===== src/rtl/i2c_pkg.sv =====
// Shared encodings for the I2C master byte controllers (TX and RX).
// Quarter-bit step names and the receive-side FSM states live here.
package i2c_pkg;

  // One SCL period is split into four quarter-bit steps.
  typedef enum logic [1:0] {
    STEP_RISE = 2'd0,
    STEP_HIGH = 2'd1,
    STEP_FALL = 2'd2,
    STEP_LOW  = 2'd3
  } step_e;

  typedef enum logic [1:0] {
    ST_IDLE = 2'd0,
    ST_DATA = 2'd1,
    ST_ACK  = 2'd2
  } rx_state_e;

  localparam int unsigned BITS_PER_BYTE = 8;

  // SCL is released for every step except the low quarter.
  function automatic logic scl_released(step_e s);
    return s != STEP_LOW;
  endfunction

endpackage


===== src/rtl/i2c_rx_byte_controller_if.sv =====
// Bundle between the I2C master sequencer and the byte receiver.
// master = sequencer side, slave = byte receiver side.
interface i2c_rx_byte_controller_if;

  logic       i_tick;
  logic       i_rx_start;
  logic       i_ack_send;
  logic       i_scl;
  logic       i_sda;
  logic [7:0] o_rx_data;
  logic       o_rx_valid;
  logic       o_rx_done;
  logic       o_rx_error;
  logic       o_busy;
  logic       o_sda;
  logic       o_sda_disable;
  logic       o_scl;
  logic       o_scl_disable;

  modport master (
    output i_tick, i_rx_start, i_ack_send, i_scl, i_sda,
    input  o_rx_data, o_rx_valid, o_rx_done, o_rx_error, o_busy,
           o_sda, o_sda_disable, o_scl, o_scl_disable
  );

  modport slave (
    input  i_tick, i_rx_start, i_ack_send, i_scl, i_sda,
    output o_rx_data, o_rx_valid, o_rx_done, o_rx_error, o_busy,
           o_sda, o_sda_disable, o_scl, o_scl_disable
  );

endinterface


===== src/rtl/i2c_scl_stretch_monitor.sv =====
// Counts quarter-bit ticks while a slave holds SCL low during the high
// phase and flags a timeout once STRETCH_TIMEOUT ticks have elapsed.
module i2c_scl_stretch_monitor #(
  parameter int unsigned STRETCH_TIMEOUT = 1024,
  parameter int unsigned TIMEOUT_W       = 11
) (
  input  logic i_clk,
  input  logic i_rst_n,
  input  logic i_tick,
  input  logic i_active,
  input  logic i_clear,
  input  logic i_scl,
  output logic o_timeout
);

  localparam logic [TIMEOUT_W-1:0] LIMIT = TIMEOUT_W'(STRETCH_TIMEOUT);

  logic [TIMEOUT_W-1:0] cnt;

  // NOTE: sequential state uses non-blocking assignments so every register
  // samples the values present before the clock edge.
  always_ff @(posedge i_clk or negedge i_rst_n) begin
    if (!i_rst_n) begin
      cnt <= '0;
    end else if (i_clear || !i_active) begin
      cnt <= '0;
    end else if (i_tick && !i_scl && cnt != LIMIT) begin
      // Saturates at the limit so it can never wrap back past it.
      cnt <= cnt + TIMEOUT_W'(1);
    end
  end

  assign o_timeout = (STRETCH_TIMEOUT != 0) && i_active && (cnt == LIMIT);

endmodule


===== src/rtl/i2c_rx_byte_controller.sv =====
// I2C master-side byte receiver: clocks in 8 bits MSB first, then drives
// ACK or NACK on the ninth SCL pulse. Aborts on a clock-stretch timeout.
module i2c_rx_byte_controller
  import i2c_pkg::*;
#(
  parameter int unsigned STRETCH_TIMEOUT = 1024,
  parameter int unsigned TIMEOUT_W       = 11
) (
  input logic                      i_clk,
  input logic                      i_rst_n,
  i2c_rx_byte_controller_if.slave  bus
);

  rx_state_e  state, state_n;
  step_e      step, step_n;
  logic [2:0] bit_cnt, bit_cnt_n;

  logic       ev_start, ev_sample, ev_byte, ev_done, ev_abort;
  logic       timeout, stretch_active, step_change;
  logic [7:0] shift;
  logic       ack_q;

  assign stretch_active = (state != ST_IDLE) && (step == STEP_HIGH);
  assign step_change    = (step_n != step);

  i2c_scl_stretch_monitor #(
    .STRETCH_TIMEOUT (STRETCH_TIMEOUT),
    .TIMEOUT_W       (TIMEOUT_W)
  ) u_stretch (
    .i_clk     (i_clk),
    .i_rst_n   (i_rst_n),
    .i_tick    (bus.i_tick),
    .i_active  (stretch_active),
    .i_clear   (step_change),
    .i_scl     (bus.i_scl),
    .o_timeout (timeout)
  );

  always_ff @(posedge i_clk or negedge i_rst_n) begin
    if (!i_rst_n) begin
      state   <= ST_IDLE;
      step    <= STEP_RISE;
      bit_cnt <= '0;
    end else begin
      state   <= state_n;
      step    <= step_n;
      bit_cnt <= bit_cnt_n;
    end
  end

  // NOTE: every signal gets a default before the case so no path leaves it
  // unassigned, which would otherwise infer a latch.
  always_comb begin
    state_n   = state;
    step_n    = step;
    bit_cnt_n = bit_cnt;
    ev_start  = 1'b0;
    ev_sample = 1'b0;
    ev_byte   = 1'b0;
    ev_done   = 1'b0;
    ev_abort  = 1'b0;

    if (state == ST_IDLE) begin
      if (bus.i_rx_start) begin
        state_n   = ST_DATA;
        step_n    = STEP_RISE;
        bit_cnt_n = '0;
        ev_start  = 1'b1;
      end
    end else if (timeout) begin
      state_n   = ST_IDLE;
      step_n    = STEP_RISE;
      bit_cnt_n = '0;
      ev_abort  = 1'b1;
    end else if (bus.i_tick) begin
      case (step)
        STEP_RISE: step_n = STEP_HIGH;
        // Holding here while SCL reads low is what honours stretching.
        STEP_HIGH: if (bus.i_scl) step_n = STEP_FALL;
        STEP_FALL: begin
          step_n    = STEP_LOW;
          ev_sample = (state == ST_DATA);
        end
        default: begin
          step_n = STEP_RISE;
          if (state == ST_ACK) begin
            state_n = ST_IDLE;
            ev_done = 1'b1;
          end else if (bit_cnt == 3'(BITS_PER_BYTE - 1)) begin
            state_n   = ST_ACK;
            bit_cnt_n = '0;
            ev_byte   = 1'b1;
          end else begin
            bit_cnt_n = bit_cnt + 3'd1;
          end
        end
      endcase
    end
  end

  always_comb begin
    bus.o_busy        = (state != ST_IDLE);
    bus.o_scl_disable = 1'b0;
    bus.o_sda_disable = 1'b1;
    case (state)
      ST_DATA: bus.o_scl_disable = scl_released(step);
      ST_ACK: begin
        bus.o_scl_disable = scl_released(step);
        bus.o_sda_disable = !ack_q;
      end
      default: ;
    endcase
  end

  // Open-drain lines: the only value ever driven is low.
  assign bus.o_sda = 1'b0;
  assign bus.o_scl = 1'b0;

  always_ff @(posedge i_clk or negedge i_rst_n) begin
    if (!i_rst_n) begin
      shift          <= '0;
      ack_q          <= 1'b0;
      bus.o_rx_data  <= '0;
      bus.o_rx_valid <= 1'b0;
      bus.o_rx_done  <= 1'b0;
      bus.o_rx_error <= 1'b0;
    end else begin
      bus.o_rx_valid <= ev_byte;
      bus.o_rx_done  <= ev_done;
      bus.o_rx_error <= ev_abort;
      if (ev_start) begin
        ack_q <= bus.i_ack_send;
        shift <= '0;
      end
      if (ev_sample) shift <= {shift[6:0], bus.i_sda};
      if (ev_byte)   bus.o_rx_data <= shift;
    end
  end

endmodule


===== src/flat_wrapper.sv =====
// flat-port wrapper written by rule: the top's interface ports become plain ports
module i2c_rx_byte_controller_flat import i2c_pkg::*;
#(
  parameter int unsigned STRETCH_TIMEOUT = 1024,
  parameter int unsigned TIMEOUT_W       = 11
)
  (i_clk, i_rst_n, bus_i_tick, bus_i_rx_start, bus_i_ack_send, bus_i_scl, bus_i_sda, bus_o_rx_data, bus_o_rx_valid, bus_o_rx_done, bus_o_rx_error, bus_o_busy, bus_o_sda, bus_o_sda_disable, bus_o_scl, bus_o_scl_disable);
  i2c_rx_byte_controller_if bus_i ();
  input logic i_clk;
  input logic i_rst_n;
  input wire logic [$bits(bus_i.i_tick)-1:0] bus_i_tick;
  input wire logic [$bits(bus_i.i_rx_start)-1:0] bus_i_rx_start;
  input wire logic [$bits(bus_i.i_ack_send)-1:0] bus_i_ack_send;
  input wire logic [$bits(bus_i.i_scl)-1:0] bus_i_scl;
  input wire logic [$bits(bus_i.i_sda)-1:0] bus_i_sda;
  output wire logic [$bits(bus_i.o_rx_data)-1:0] bus_o_rx_data;
  output wire logic [$bits(bus_i.o_rx_valid)-1:0] bus_o_rx_valid;
  output wire logic [$bits(bus_i.o_rx_done)-1:0] bus_o_rx_done;
  output wire logic [$bits(bus_i.o_rx_error)-1:0] bus_o_rx_error;
  output wire logic [$bits(bus_i.o_busy)-1:0] bus_o_busy;
  output wire logic [$bits(bus_i.o_sda)-1:0] bus_o_sda;
  output wire logic [$bits(bus_i.o_sda_disable)-1:0] bus_o_sda_disable;
  output wire logic [$bits(bus_i.o_scl)-1:0] bus_o_scl;
  output wire logic [$bits(bus_i.o_scl_disable)-1:0] bus_o_scl_disable;
  assign bus_i.i_tick = bus_i_tick;
  assign bus_i.i_rx_start = bus_i_rx_start;
  assign bus_i.i_ack_send = bus_i_ack_send;
  assign bus_i.i_scl = bus_i_scl;
  assign bus_i.i_sda = bus_i_sda;
  assign bus_o_rx_data = bus_i.o_rx_data;
  assign bus_o_rx_valid = bus_i.o_rx_valid;
  assign bus_o_rx_done = bus_i.o_rx_done;
  assign bus_o_rx_error = bus_i.o_rx_error;
  assign bus_o_busy = bus_i.o_busy;
  assign bus_o_sda = bus_i.o_sda;
  assign bus_o_sda_disable = bus_i.o_sda_disable;
  assign bus_o_scl = bus_i.o_scl;
  assign bus_o_scl_disable = bus_i.o_scl_disable;
  i2c_rx_byte_controller #(.STRETCH_TIMEOUT(STRETCH_TIMEOUT), .TIMEOUT_W(TIMEOUT_W)) u_core (.i_clk(i_clk), .i_rst_n(i_rst_n), .bus(bus_i));
endmodule

===== config.mk =====
export PLATFORM = ihp-sg13g2
export DESIGN_NAME = i2c_rx_byte_controller_flat
export DESIGN_NICKNAME = d
export VERILOG_FILES = /design/src/rtl/i2c_pkg.sv /design/src/rtl/i2c_rx_byte_controller_if.sv /design/src/rtl/i2c_scl_stretch_monitor.sv /design/src/rtl/i2c_rx_byte_controller.sv /design/src/flat_wrapper.sv
export SDC_FILE = /design/constraint.sdc
export NUM_CORES = 1
export LEC_CHECK = 0
export BUFFER_PORTS_ARGS = -buffer_cell sg13g2_buf_2
export CAP_MARGIN = 20
export CORE_MARGIN = 20
export CORE_UTILIZATION = 40
export DETAILED_ROUTE_END_ITERATION = 8
export SLEW_MARGIN = 20
export SYNTH_ARGS = -nofsm -noshare
export SYNTH_HDL_FRONTEND = slang
export SYNTH_HIERARCHICAL = 1
export SYNTH_SLANG_ARGS = --single-unit

===== constraint.sdc =====
create_clock -name i_clk -period 3.6 [get_ports i_clk]
set_clock_uncertainty 0.2 [all_clocks]
set_input_delay 0.54 -clock i_clk [delete_from_list [all_inputs] [get_ports i_clk]]
set_output_delay 0.54 -clock i_clk [all_outputs]
set_load 0.02 [all_outputs]

After elaboration in Yosys (flattened, before gate mapping)
Index checks and enable logic that the tools add are counted.

cells by class
  add/subtract/negate cells = 2
  equal/unequal tests = 12
  multiplexer cells = 45
  reductions and logical operators = 19

operators with widths
  operator               number
  $mux 2                 12
  $mux 11                2
  $mux 1                 21
  $mux 3                 7
  $mux 8                 2
  $add 11x1->11 const B  1
  $eq 11x11->1 const B   1
  $ne 11x11->1 const B   1
  $reduce_and 4->1       2
  $ne 3x1->1 const B     2
  $pmux 2 s3             1
  $reduce_bool 2->1      3
  $eq 2x1->1 const B     2
  $eq 2x2->1 const B     2
  $logic_and 1x1->1      4
  $logic_not 2->1        2
  $ne 2x2->1 const B     2
  $reduce_bool 4->1      1
  $add 3x1->3 const B    1
  $eq 3x3->1 const B     1
  $logic_not 1->1        3
  $reduce_bool 3->1      1
  $reduce_or 3->1        1
  $ne 2x2->1             1
  2 further kinds        2

word-level totals
  register bits after elaboration = 38
  input bits = 7
  word-level logic and storage cells = 88

Longest topological paths before layout
Gate-level depths: netlist of run 1.

  depth in word-level cells = 8
  mapped depth = 12
  mapped depth without buffers = 9

Hierarchy
Netlist of run 1, hierarchy kept.

by module, submodules not included
  module                   times used  cells each  area each (sq um)  seq. area each (sq um)
  i2c_rx_byte_controller   1           124         2378.6             1322.7
  i2c_scl_stretch_monitor  1           63          1050.5             538.9

Worst setup path after synthesis of run 1
OpenSTA, ideal clock, no wires.

  kind = reg2reg
  from = register u_core.state[0]
  to = register u_core.u_stretch.cnt[10]
  library setup time = 0.124 ns
  arrival = 1.316 ns
  data required time = 3.276 ns
  path slack = 1.960 ns
  stages on the path, launching flop included = 13
  cells stage by stage = dfrbpq_1 buf_16 nor2_2 nor3_1 inv_1 nor2_1 buf_8 nor2_2 mux2_1 a221oi_1 nand2b_1 buf_1 nor2_1

between the ends
  longest elaborated chain between the ends = 8
  elaborated cells on any way between the ends = 11
  those cells by class = eq/ne (1); mux (3); reduce/logical (7)

RTL lines
  what                                                 line                           text
  start: declaration                                   i2c_rx_byte_controller.sv:14   rx_state_e state, state_n;
  start signal: assignment                             i2c_rx_byte_controller.sv:45   state <= state_n;
  $reduce_bool 2->1 *                                  i2c_rx_byte_controller.sv:23   assign stretch_active = (state != ST_IDLE) && (step == STEP_HIGH);
  $logic_and 1x1->1 *                                  i2c_rx_byte_controller.sv:23
  net u_core.stretch_active                            i2c_rx_byte_controller.sv:19   logic timeout, stretch_active, step_change;
  $logic_and 1x1->1 *                                  i2c_scl_stretch_monitor.sv:33  assign o_timeout = (STRETCH_TIMEOUT != 0) && i_active && (cnt == LIMIT);
  net u_core.timeout                                   i2c_rx_byte_controller.sv:19
  $mux 2 *                                             i2c_rx_byte_controller.sv:70   end else if (timeout) begin
  $mux 2 *                                             i2c_rx_byte_controller.sv:63   if (state == ST_IDLE) begin
  $ne 2x2->1 *                                         i2c_rx_byte_controller.sv:24   assign step_change = (step_n != step);
  net u_core.step_change                               i2c_rx_byte_controller.sv:19
  $logic_or 1x1->1 *                                   i2c_scl_stretch_monitor.sv:25  end else if (i_clear || !i_active) begin
  $mux 11 / $reduce_bool 2->1 (equally long branches)  -
  end signal: assignment                               i2c_scl_stretch_monitor.sv:29  cnt <= cnt + TIMEOUT_W'(1);
  end: declaration                                     i2c_scl_stretch_monitor.sv:18  logic [TIMEOUT_W-1:0] cnt;

The timed path passes the listed nets; every way through them passes the cells marked *.
A chain may end at the register's enable or synchronous reset.

Final worst setup path of run 1
  from = register u_core.state[1]
  to = register, netlist name u_core/bus.o_rx_data[3]

between the ends
  elaborated cells on any way between the ends = 10
  those cells by class = eq/ne (1); mux (5); reduce/logical (4)

RTL lines
  what                       line
  $reduce_bool 2->1          i2c_rx_byte_controller.sv:23
  $logic_and 1x1->1          i2c_rx_byte_controller.sv:23
  net u_core.stretch_active  i2c_rx_byte_controller.sv:19
  $logic_and 1x1->1          i2c_scl_stretch_monitor.sv:33
  net u_core.timeout         i2c_rx_byte_controller.sv:19
  $mux 1                     i2c_rx_byte_controller.sv:70
  $mux 1                     i2c_rx_byte_controller.sv:63

The timed path passes the listed nets, and every way through them passes these cells.

==> flow_summary.toml, run 1 <==
[logic_synthesis]
synth_cell_types = 29
ys_seq_elements = 38
synthSimpleGateAreaFrac_pct = 21.5
seq_area_frac_synth_pct = 54.3
synth.cell_area_sq_mm = 0.00343
synthCells = 187
synth_area_per_cell_sq_um = 18.3
synthTopCellsByCount = "dfrbpq_1 (38), nand2_1 (21), nor2_1 (20), o21ai_1 (13)"
yosysMostFrequentCell = "dfrbpq_1"
synth-compound-area-share_pct = 7.14
synth_comb_area_leader = "simple AND/OR/NAND/NOR gates"
synthTopCellsByArea = "dfrbpq_1 (54%), mux2_1 (5.3%), nand2_1 (4.4%), nor2_1 (4.2%), o21ai_1 (3.4%)"
synth-xor-area-share_pct = 4.23
yosys_warnings = 5
synth_ff_type = "dfrbpq_1"
muxShareOfSynthArea_pct = 5.87
synth_top_area_cell = "dfrbpq_1"
yosys.area.top_type_share_pct = 54.3

[global_routing]
grtUsageTotal_pct = 4.31
metal4_usage_pct = 0
grt.metal2_usage_pct = 10.5
grt_pass1_vias = 1429
grt_max_degree = 9
grt-ovfl-total = 0
antenna_found_initial = 0
use_metal3_pct = 7.16
grt_busiest_layer = "Metal2"
grt_pass1_wl_um = 8310

[floorplanning]
rows = 23
chipHeight_um = 133
taps = 0
core_area_sq_mm = 0.00801
die-width_um = 133
start_util_pct = 42.8
io_pins = 23
dieArea_sq_mm = 0.0176

[timing]
setup-tns-final_ns = 0
tightest_slew_ns = 0.891
drv_fanout = 0
final-setup-viol-count = 0
slew_violations = 0
setup_ws_ns = 1.41
period_share_pct = 60.8
fmax_mhz = 457
hold_violations = 0
rsz0062_at_grt = "false"
period_minus_slack_ns = 2.19
whs_ns = 0.0943
maxSlewHeadroom_pct = 64.4

[cts]
cts_setup_buffers = 0
clock_latency_ns = 0.22
clock_sinks = 38
postCtsHoldBufs = 0
cts_tree = "done"
htreeDepth = 3
cts_max_path_buffers = 2
cts_buffers = 9
cts_resized = 0
clk_pin_slew_ns = 0.05
cts_root_buf = "buf_4"

[final_layout]
antenna_cells = 0
multi_input_area_sq_mm = 0.00133
fillCellCount = 471
syn2layout_area_growth_pct = 7.20
post_route_cells_drive_above_1_share_pct = 16.1
nets = 230
final_cell_area_sq_mm = 0.00368
seqCellArea_sq_mm = 0.00186

[worst_setup_path]
crit_slowest_cell = "nor4_1"
arrival_ns = 2.09
cp_max_fo = 8
cp_cell_sequence = "nor2_2 -> nor3_1 -> inv_1 -> nor2_1 -> nand3b_1 -> nor4_1 -> buf_1 -> mux2_1"
end_kind = "register"
worstSetupStartpointType = "register"
slowest_delay_ns = 0.74
required_ns = 3.50
path_class = "reg2reg"

[power]
fin_total_pwr_mw = 1.09
comb_power_share_pct = 18.1
ir_worst_vdd_mv = 2.93
p_sw_share_pct = 23.1
p_int_uw = 841
switchingPower_uw = 252
p_clk_share_pct = 17.2
powerDensity_mw_per_mm2 = 298
power.leakage_nw = 288
seqPwrFrac_pct = 64.7

[min_path]
min_path_type = "reg2reg"

[place]
pre_cts_slack_ns = 1.37
io_buffers = 20
globalplace.congestion = 0.489
post_dp_cell_area_sq_mm = 0.00353
hpwl_um = 3850

[drt]
drt_iter0_drc = 71
num_vias = 1343
drtPass1Iterations = 4
wl_metal2_um = 2750
metal4_wirelength_um = 36
drt-total-wl_um = 5220
antenna_left = 0
metal3_wirelength_um = 2430
drc = 0
wl_per_cell_um = 23.4
vias_per_cell = 6.02

[status]
status = "completed"

[flow_run]
cap_violations = 0
critical path, delay by kind of cell (launching register included):
family                 cells  cell delay (ns)
and+or+nand+nor            5             1.18
DFF                        1             0.27
buffers and inverters      2             0.26
muxes                      1             0.16
per-stage QoR:
stage / cells / util (%)
5_1_grt: 223 / 45.9
3_5_place_dp: 212 / 44.1
6_report: 223 / 45.9
4_1_cts: 223 / 45.9
3_3_place_gp: 212 / 44.1
2_1_floorplan: 188 / -
layout by cell type (no fill, tap or decap), types with 3 or more instances in the layout:
cell,instances
a21o_1,3
a21oi_1,7
buf_1,13
buf_2,20
buf_4,9
dfrbpq_1,38
inv_1,12
mux2_1,10
nand2_1,21
nand2b_1,3
nand3_1,8
nand4_1,4
nor2_1,20
nor2b_1,3
nor3_1,8
nor4_1,6
o21ai_1,13
xnor2_1,7
xor2_1,3
routing by layer:
| metal | up-vias | part of all wire, % |
|---|---|---|
| Metal5 | - | 0 |
| Metal2 | 603 | 53 |
| Metal4 | 0 | 0.69 |
| Metal3 | 8 | 47 |
| Metal1 | 732 | - |
kinds of logic (layout without fill, tap and decap cells):
logic type	count (synthesis)	in the layout
other	1	2
buffers and inverters	19	54
DFF	38	38
and+or+nand+nor	83	83
xor gates and xnor gates	10	10
muxes	11	11
AOI/OAI and AO/OA	25	25
path summary, 6_finish.rpt:
path / to / from / slack [ns] / cells past startpoint
setup / recovery: u_core/bus.o_rx_data[3]$_DFFE_PN0P_ / u_core/state[1]$_DFFE_PN0P_ / 1.41 / 8
setup reg to reg: u_core/bus.o_rx_data[3]$_DFFE_PN0P_ / u_core/state[1]$_DFFE_PN0P_ / 1.41 / 8
hold reg to reg: u_core/shift[1]$_DFFE_PN0P_ / u_core/shift[0]$_DFFE_PN0P_ / 0.09 / 2
min in group asynchronous: u_core/state[1]$_DFFE_PN0P_ / i_rst_n / 0.32 / 1
max in group asynchronous: u_core/bit_cnt[1]$_DFFE_PN0P_ / i_rst_n / 2.09 / 4
hold / removal: u_core/shift[1]$_DFFE_PN0P_ / u_core/shift[0]$_DFFE_PN0P_ / 0.09 / 2
area by class of cell:
cell class / instances / share of cell area (%)
sequential: 38 / 50.6
inverter: 10 / 1.48
clock buffer: 9 / 3.55
clock inverter: 2 / 0.296
multi-input combinational: 129 / 36.1
timing repair buffer: 33 / 7.50
tie: 2 / 0.395
power by group through the flow:
| stage | clock (mW) | combinational, mW | sequential (mW) |
|---|---|---|---|
| 3_5_place_dp | 0 | 0.199 | 0.714 |
| 6_report | 0.188 | 0.198 | 0.708 |
| 2_1_floorplan | 0 | 0.178 | 0.709 |
| 4_1_cts | 0.192 | 0.200 | 0.708 |
| 3_3_place_gp | 0 | 0.197 | 0.715 |
| 5_1_grt | 0.208 | 0.221 | 0.713 |
state kept, by name, summed over array words and instances, names as in the netlist, 2 cells and up:
| signal | cells |
|---|---|
| u_core/state | 2 |
| u_core/bit_cnt | 3 |
| u_core/shift | 8 |
| u_core/bus.o_rx_data | 8 |
| u_core/u_stretch/cnt | 11 |
| u_core/step | 2 |
Note: power is estimated with default switching activity, not from simulation.
==> run 2: changes to the inputs <==
==> constraint.sdc (replaced) <==
create_clock -name i_clk -period 2.2 [get_ports i_clk]
set_clock_uncertainty 0.2 [all_clocks]
set_input_delay 0.33 -clock i_clk [delete_from_list [all_inputs] [get_ports i_clk]]
set_output_delay 0.33 -clock i_clk [all_outputs]
set_load 0.02 [all_outputs]
==> flow_summary.toml, run 2 (same netlist as run 1, synthesis figures left out) <==
[cts]
cts_resized = 0
postCtsHoldBufs = 0
htreeDepth = 3
clock_latency_ns = 0.23
cts_tree = "done"
cts_setup_buffers = 0
cts_buffers = 9
cts_root_buf = "buf_4"
clock_sinks = 38
clk_pin_slew_ns = 0.04
cts_max_path_buffers = 2

[drt]
drt-total-wl_um = 5190
drtPass1Iterations = 4
num_vias = 1361
vias_per_cell = 6.08
drc = 0
metal4_wirelength_um = 42
metal3_wirelength_um = 2380
wl_per_cell_um = 23.1
drt_iter0_drc = 38
antenna_left = 0
wl_metal2_um = 2760

[final_layout]
post_route_cells_drive_above_1_share_pct = 16.1
nets = 231
antenna_cells = 0
syn2layout_area_growth_pct = 7.41
layout_top_registers = "u_core/u_stretch/cnt: 11 flops, u_core/bus.o_rx_data: 8 flops, u_core/shift: 8 flops"
final_common_cell = "dfrbpq_1"
largest_register_ffs = 11
largest_register = "u_core/u_stretch/cnt"
utilization_pct = 46.0
layout_common_cells = "dfrbpq_1 (38), nand2_1 (21), buf_2 (20), nor2_1 (20), buf_1 (14)"

[power]
ir_worst_vdd_mv = 3.00
powerDensity_mw_per_mm2 = 487
power.leakage_nw = 284

[floorplanning]
core_area_sq_mm = 0.00801
die-width_um = 133
start_util_pct = 42.8
taps = 0
chipHeight_um = 133
rows = 23
io_pins = 23
dieArea_sq_mm = 0.0176

[timing]
hold_violations = 0
final-setup-viol-count = 0
fmax_mhz = 522
drv_fanout = 0
slew_violations = 0
maxSlewHeadroom_pct = 85.9
setup-tns-final_ns = 0
rsz0062_at_grt = "false"
period_minus_slack_ns = 1.92
tightest_slew_ns = 0.355
period_share_pct = 87.1
setup_ws_ns = 0.284

[global_routing]
antenna_found_initial = 0
grt_pass1_wl_um = 8370
grtUsageTotal_pct = 4.31
grt_max_degree = 9
grt-ovfl-total = 0
grt_pass1_vias = 1416

[worst_setup_path]
arrival_ns = 1.82
path_class = "reg2reg"
cp_max_fo = 8
end_kind = "register"
worstSetupStartpointType = "register"
rr_worst_depth = 9
required_ns = 2.11

[flow_run]
cap_violations = 0

[place]
io_buffers = 20
pre_cts_slack_ns = 0.296
hpwl_um = 3950
globalplace.congestion = 0.489

[min_path]
min_path_cells = 3
min_path_type = "in2reg"

[status]
status = "completed"
-- run 2: cell count changes in the layout (fill, tap and decap cells not counted) --
| cell | previous run | this run |
|---|---|---|
| buf_1 | 13 | 14 |
-- run 2: worst paths after layout --
kind                                             start                                   to  slack, ns
setup / recovery           u_core/state[1]$_DFFE_PN0P_  u_core/bus.o_rx_data[2]$_DFFE_PN0P_       0.28
max in group asynchronous                      i_rst_n  u_core/u_stretch/cnt[5]$_DFFE_PN0P_       1.18
hold reg to reg            u_core/shift[4]$_DFFE_PN0P_          u_core/shift[5]$_DFFE_PN0P_       0.09
hold / removal                               bus_i_sda          u_core/shift[0]$_DFFE_PN0P_       0.06
setup reg to reg           u_core/state[1]$_DFFE_PN0P_  u_core/bus.o_rx_data[2]$_DFFE_PN0P_       0.28
min in group asynchronous                      i_rst_n          u_core/state[1]$_DFFE_PN0P_       0.10
-- run 2: per-stage QoR --
stage	instances	area [sq um]	hold slack, ns	total power, mW
after floorplan	188	3440	0.0721	1.45
after global placement	213	3540	0.0842	1.49
after detailed placement	213	3540	0.0900	1.50
after CTS	224	3680	0.0510	1.81
after global routing	224	3680	0.0417	1.88
final	224	3680	0.0625	1.79
-- run 2: where the power goes --
part | internal [mW] | switching (mW)
clock | 0.152 | 0.153
combinational | 0.129 | 0.196
sequential | 1.10 | 0.0683
-- run 2: worst max-delay path, stage by stage, from the launching register on --
cell,delay [ns]
dfrbpq_1,0.26
nor2_2,0.16
nor3_1,0.08
inv_1,0.04
nor2_1,0.05
buf_1,0.13
nand3b_1,0.18
nor4_1,0.22
buf_1,0.25
mux2_1,0.21
-- run 2: cell type report --
type | count | area (sq um)
sequential | 38 | 1860
inverter | 10 | 54.4
fill | 482 | 4330
clock inverter | 2 | 10.9
clock buffer | 9 | 131
multi-input combinational | 129 | 1330
tie | 2 | 14.5
timing repair buffer | 34 | 283
-- run 2: routing by layer --
metal | share of wire, % | vias up | track usage (%)
Metal1 | - | 737 | -
Metal2 | 53 | 612 | 10.6
Metal3 | 46 | 12 | 7.06
Metal4 | 0.81 | 0 | 0
Metal5 | 0 | - | 0
==> run 3: changes to the inputs <==
--- a/config.mk
+++ b/config.mk
@@ -7,11 +7,13 @@
 export LEC_CHECK = 0
 export BUFFER_PORTS_ARGS = -buffer_cell sg13g2_buf_2
 export CAP_MARGIN = 20
+export CELL_PAD_IN_SITES_DETAIL_PLACEMENT = 1
+export CELL_PAD_IN_SITES_GLOBAL_PLACEMENT = 2
 export CORE_MARGIN = 20
-export CORE_UTILIZATION = 40
+export CORE_UTILIZATION = 39
 export DETAILED_ROUTE_END_ITERATION = 8
+export PLACE_DENSITY_LB_ADDON = 0.1
 export SLEW_MARGIN = 20
 export SYNTH_ARGS = -nofsm -noshare
 export SYNTH_HDL_FRONTEND = slang
-export SYNTH_HIERARCHICAL = 1
 export SYNTH_SLANG_ARGS = --single-unit
==> flow_summary.toml, run 3 <==
[logic_synthesis]
seq_area_frac_synth_pct = 56.3
synth_ff_type = "dfrbpq_1"
synth.cell_area_sq_mm = 0.00331
ys_seq_elements = 38
synth_top_area_cell = "dfrbpq_1"
synthCells = 178
synthTopCellsByArea = "dfrbpq_1 (56%), mux2_1 (5.5%), nand2_1 (4.8%), o21ai_1 (4.4%), xor2_1 (3.9%)"
synth_cell_types = 25
yosysMostFrequentCell = "dfrbpq_1"
synthTopCellsByCount = "dfrbpq_1 (38), nand2_1 (22), o21ai_1 (16), and2_1 (12), mux2_1 (10)"
yosys.area.top_type_share_pct = 56.3
synth_area_per_cell_sq_um = 18.6
yosys_warnings = 1

[floorplanning]
taps = 0
die-width_um = 132
rows = 23
start_util_pct = 41.5
io_pins = 23
core_area_sq_mm = 0.00797
chipHeight_um = 132
dieArea_sq_mm = 0.0174

[power]
p_sw_share_pct = 22.1
power.leakage_nw = 266
powerDensity_mw_per_mm2 = 462
p_clk_share_pct = 18.1
comb_power_share_pct = 14.9
p_int_mw = 1.31
switchingPower_uw = 373
seqPwrFrac_pct = 66.9
ir_worst_vdd_mv = 3.29

[timing]
slew_violations = 0
rsz0062_at_grt = "false"
maxSlewHeadroom_pct = 86.6
setup_ws_ns = 0.604
final-setup-viol-count = 0
whs_ns = 0.0658
setup-tns-final_ns = 0
period_share_pct = 72.5
drv_fanout = 0
period_minus_slack_ns = 1.60
tightest_slew_ns = 0.336
hold_violations = 0
fmax_mhz = 627

[final_layout]
layout_top_registers = "u_core.u_stretch.cnt: 11 flops, u_core.bus.o_rx_data: 8 flops, u_core.shift: 8 flops"
fillCellCount = 541
antenna_cells = 0
layout_common_cells = "dfrbpq_1 (38), nand2_1 (22), buf_2 (20)"
largest_register_ffs = 11
final_common_cell = "dfrbpq_1"
syn2layout_area_growth_pct = 10.2
largest_register = "u_core.u_stretch.cnt"
post_route_cells_drive_above_1_share_pct = 14.5
nets = 221

[drt]
drc = 0
drt_iter0_drc = 71
num_vias = 1311
antenna_left = 0
drt-total-wl_um = 5730
vias_per_cell = 6.13
drtPass1Iterations = 4
wl_per_cell_um = 26.8

[cts]
cts_tree = "done"
clock_latency_ns = 0.22
clock_sinks = 38
htreeDepth = 3
cts_root_buf = "buf_4"
cts_resized = 0
cts_setup_buffers = 0
postCtsHoldBufs = 0
clk_pin_slew_ns = 0.04
cts_max_path_buffers = 2
cts_buffers = 9

[min_path]
min_path_type = "in2reg"
min-delay-start = "bus_i_sda"
min_path_cells = 3
hold_end = "u_core.shift[0]$_DFFE_PN0P_"

[global_routing]
grt_pass1_vias = 1385
grtUsageTotal_pct = 4.73
grt_max_degree = 9
antenna_found_initial = 0
grt_pass1_wl_um = 9010
grt-ovfl-total = 0

[worst_setup_path]
cp_max_fo = 8
reg2reg_slack_ns = 0.60
path_class = "reg2reg"
required_ns = 2.11
critPathTopFamily = "simple AND/OR/NAND/NOR gates"
crit_slowest_cell = "a221oi_1"
cp_cell_sequence = "nor2_1 -> mux2_1 -> a221oi_1 -> buf_1 -> and2_1"
end_kind = "register"
arrival_ns = 1.50
slowest_delay_ns = 0.28
path_buf_inv = 1
r2r-start = "u_core.state[0]$_DFFE_PN0P_"
rr_worst_depth = 5
worstSetupStartpointType = "register"
reg2reg_to = "u_core.u_stretch.cnt[3]$_DFFE_PN0P_"

[place]
io_buffers = 20
globalplace.congestion = 0.475
hpwl_um = 4470
pre_cts_slack_ns = 0.554

[flow_run]
cap_violations = 0

[status]
status = "completed"
-- run 3: cell types whose count changed after synthesis, moves of 4 or more --
cell | before | now
nor2_1 | 20 | 6
and2_1 | 2 | 12
xor2_1 | 3 | 9
a21oi_1 | 7 | 3
inv_1 | 10 | 6
-- run 3: worst max path at each step --
stage / start / end / cells after the start
6_report: u_core.state[0]$_DFFE_PN0P_ / u_core.u_stretch.cnt[3]$_DFFE_PN0P_ / 5
5_1_grt: u_core.state[0]$_DFFE_PN0P_ / u_core.u_stretch.cnt[3]$_DFFE_PN0P_ / 5
4_1_cts: u_core.state[0]$_DFFE_PN0P_ / u_core.u_stretch.cnt[3]$_DFFE_PN0P_ / 5
3_5_place_dp: bus_i_tick / u_core.bus.o_rx_data[4]$_DFFE_PN0P_ / 5
3_3_place_gp: bus_i_tick / u_core.bus.o_rx_data[5]$_DFFE_PN0P_ / 5
2_1_floorplan: u_core.state[0]$_DFFE_PN0P_ / u_core.u_stretch.cnt[10]$_DFFE_PN0P_ / 6
-- run 3: metal layers --
layer   part of all wire, %  routed length (um)  global-route usage (%)  up-vias
Metal1                    -                   -                       -      711
Metal2                   57                3280                    12.1      588
Metal3                   42                2400                    7.38       12
Metal4                 0.85                  49                       0        0
Metal5                    0                   0                       0        -
-- run 3: cell type report --
cell class / count / area [sq um] / share of cell area [%]
Sequential cell: 38 / 1860 / 51.1
Tie cell: 2 / 14.5 / 0.398
Timing Repair Buffer: 31 / 261 / 7.17
Clock inverter: 2 / 10.9 / 0.299
Clock buffer: 9 / 131 / 3.58
Inverter: 6 / 32.7 / 0.896
Multi-Input combinational cell: 126 / 1330 / 36.6
-- run 3: tightest hold or removal path: stages --
cell and delay (ns):
buf_2 0.06, nand2_1 0.03, o21ai_1 0.04
-- run 3: power by group through the flow --
stage	Sequential, mW	Clock (mW)	Combinational [mW]
6_report	1.13	0.305	0.251
5_1_grt	1.14	0.336	0.282
4_1_cts	1.13	0.314	0.254
3_5_place_dp	1.14	0	0.251
3_3_place_gp	1.14	0	0.242
2_1_floorplan	1.11	0	0.200
-- run 3: cell families (layout without fill, tap and decap cells) --
| family | Yosys count | count (layout) | synth area share, % |
|---|---|---|---|
| AO/OA/AOI/OAI | 20 | 20 | 5.65 |
| XOR/XNOR | 14 | 14 | 6.14 |
| buffers and inverters | 13 | 48 | 3.18 |
| flip-flops | 38 | 38 | 56.3 |
| multiplexers | 10 | 10 | 5.49 |
| other | 1 | 2 | 0.219 |
| AND/OR/NAND/NOR | 82 | 82 | 23.0 |
-- run 3: through the flow --
stage               utilization [%]  cell area (sq um)  cells  power [mW]
global placement               44.0               3500    203        1.38
CTS                            45.7               3650    214        1.70
global route                   45.7               3650    214        1.76
detailed placement             44.0               3500    203        1.39
finish                         45.7               3650    214        1.68
floorplan                         -               3310    179        1.31
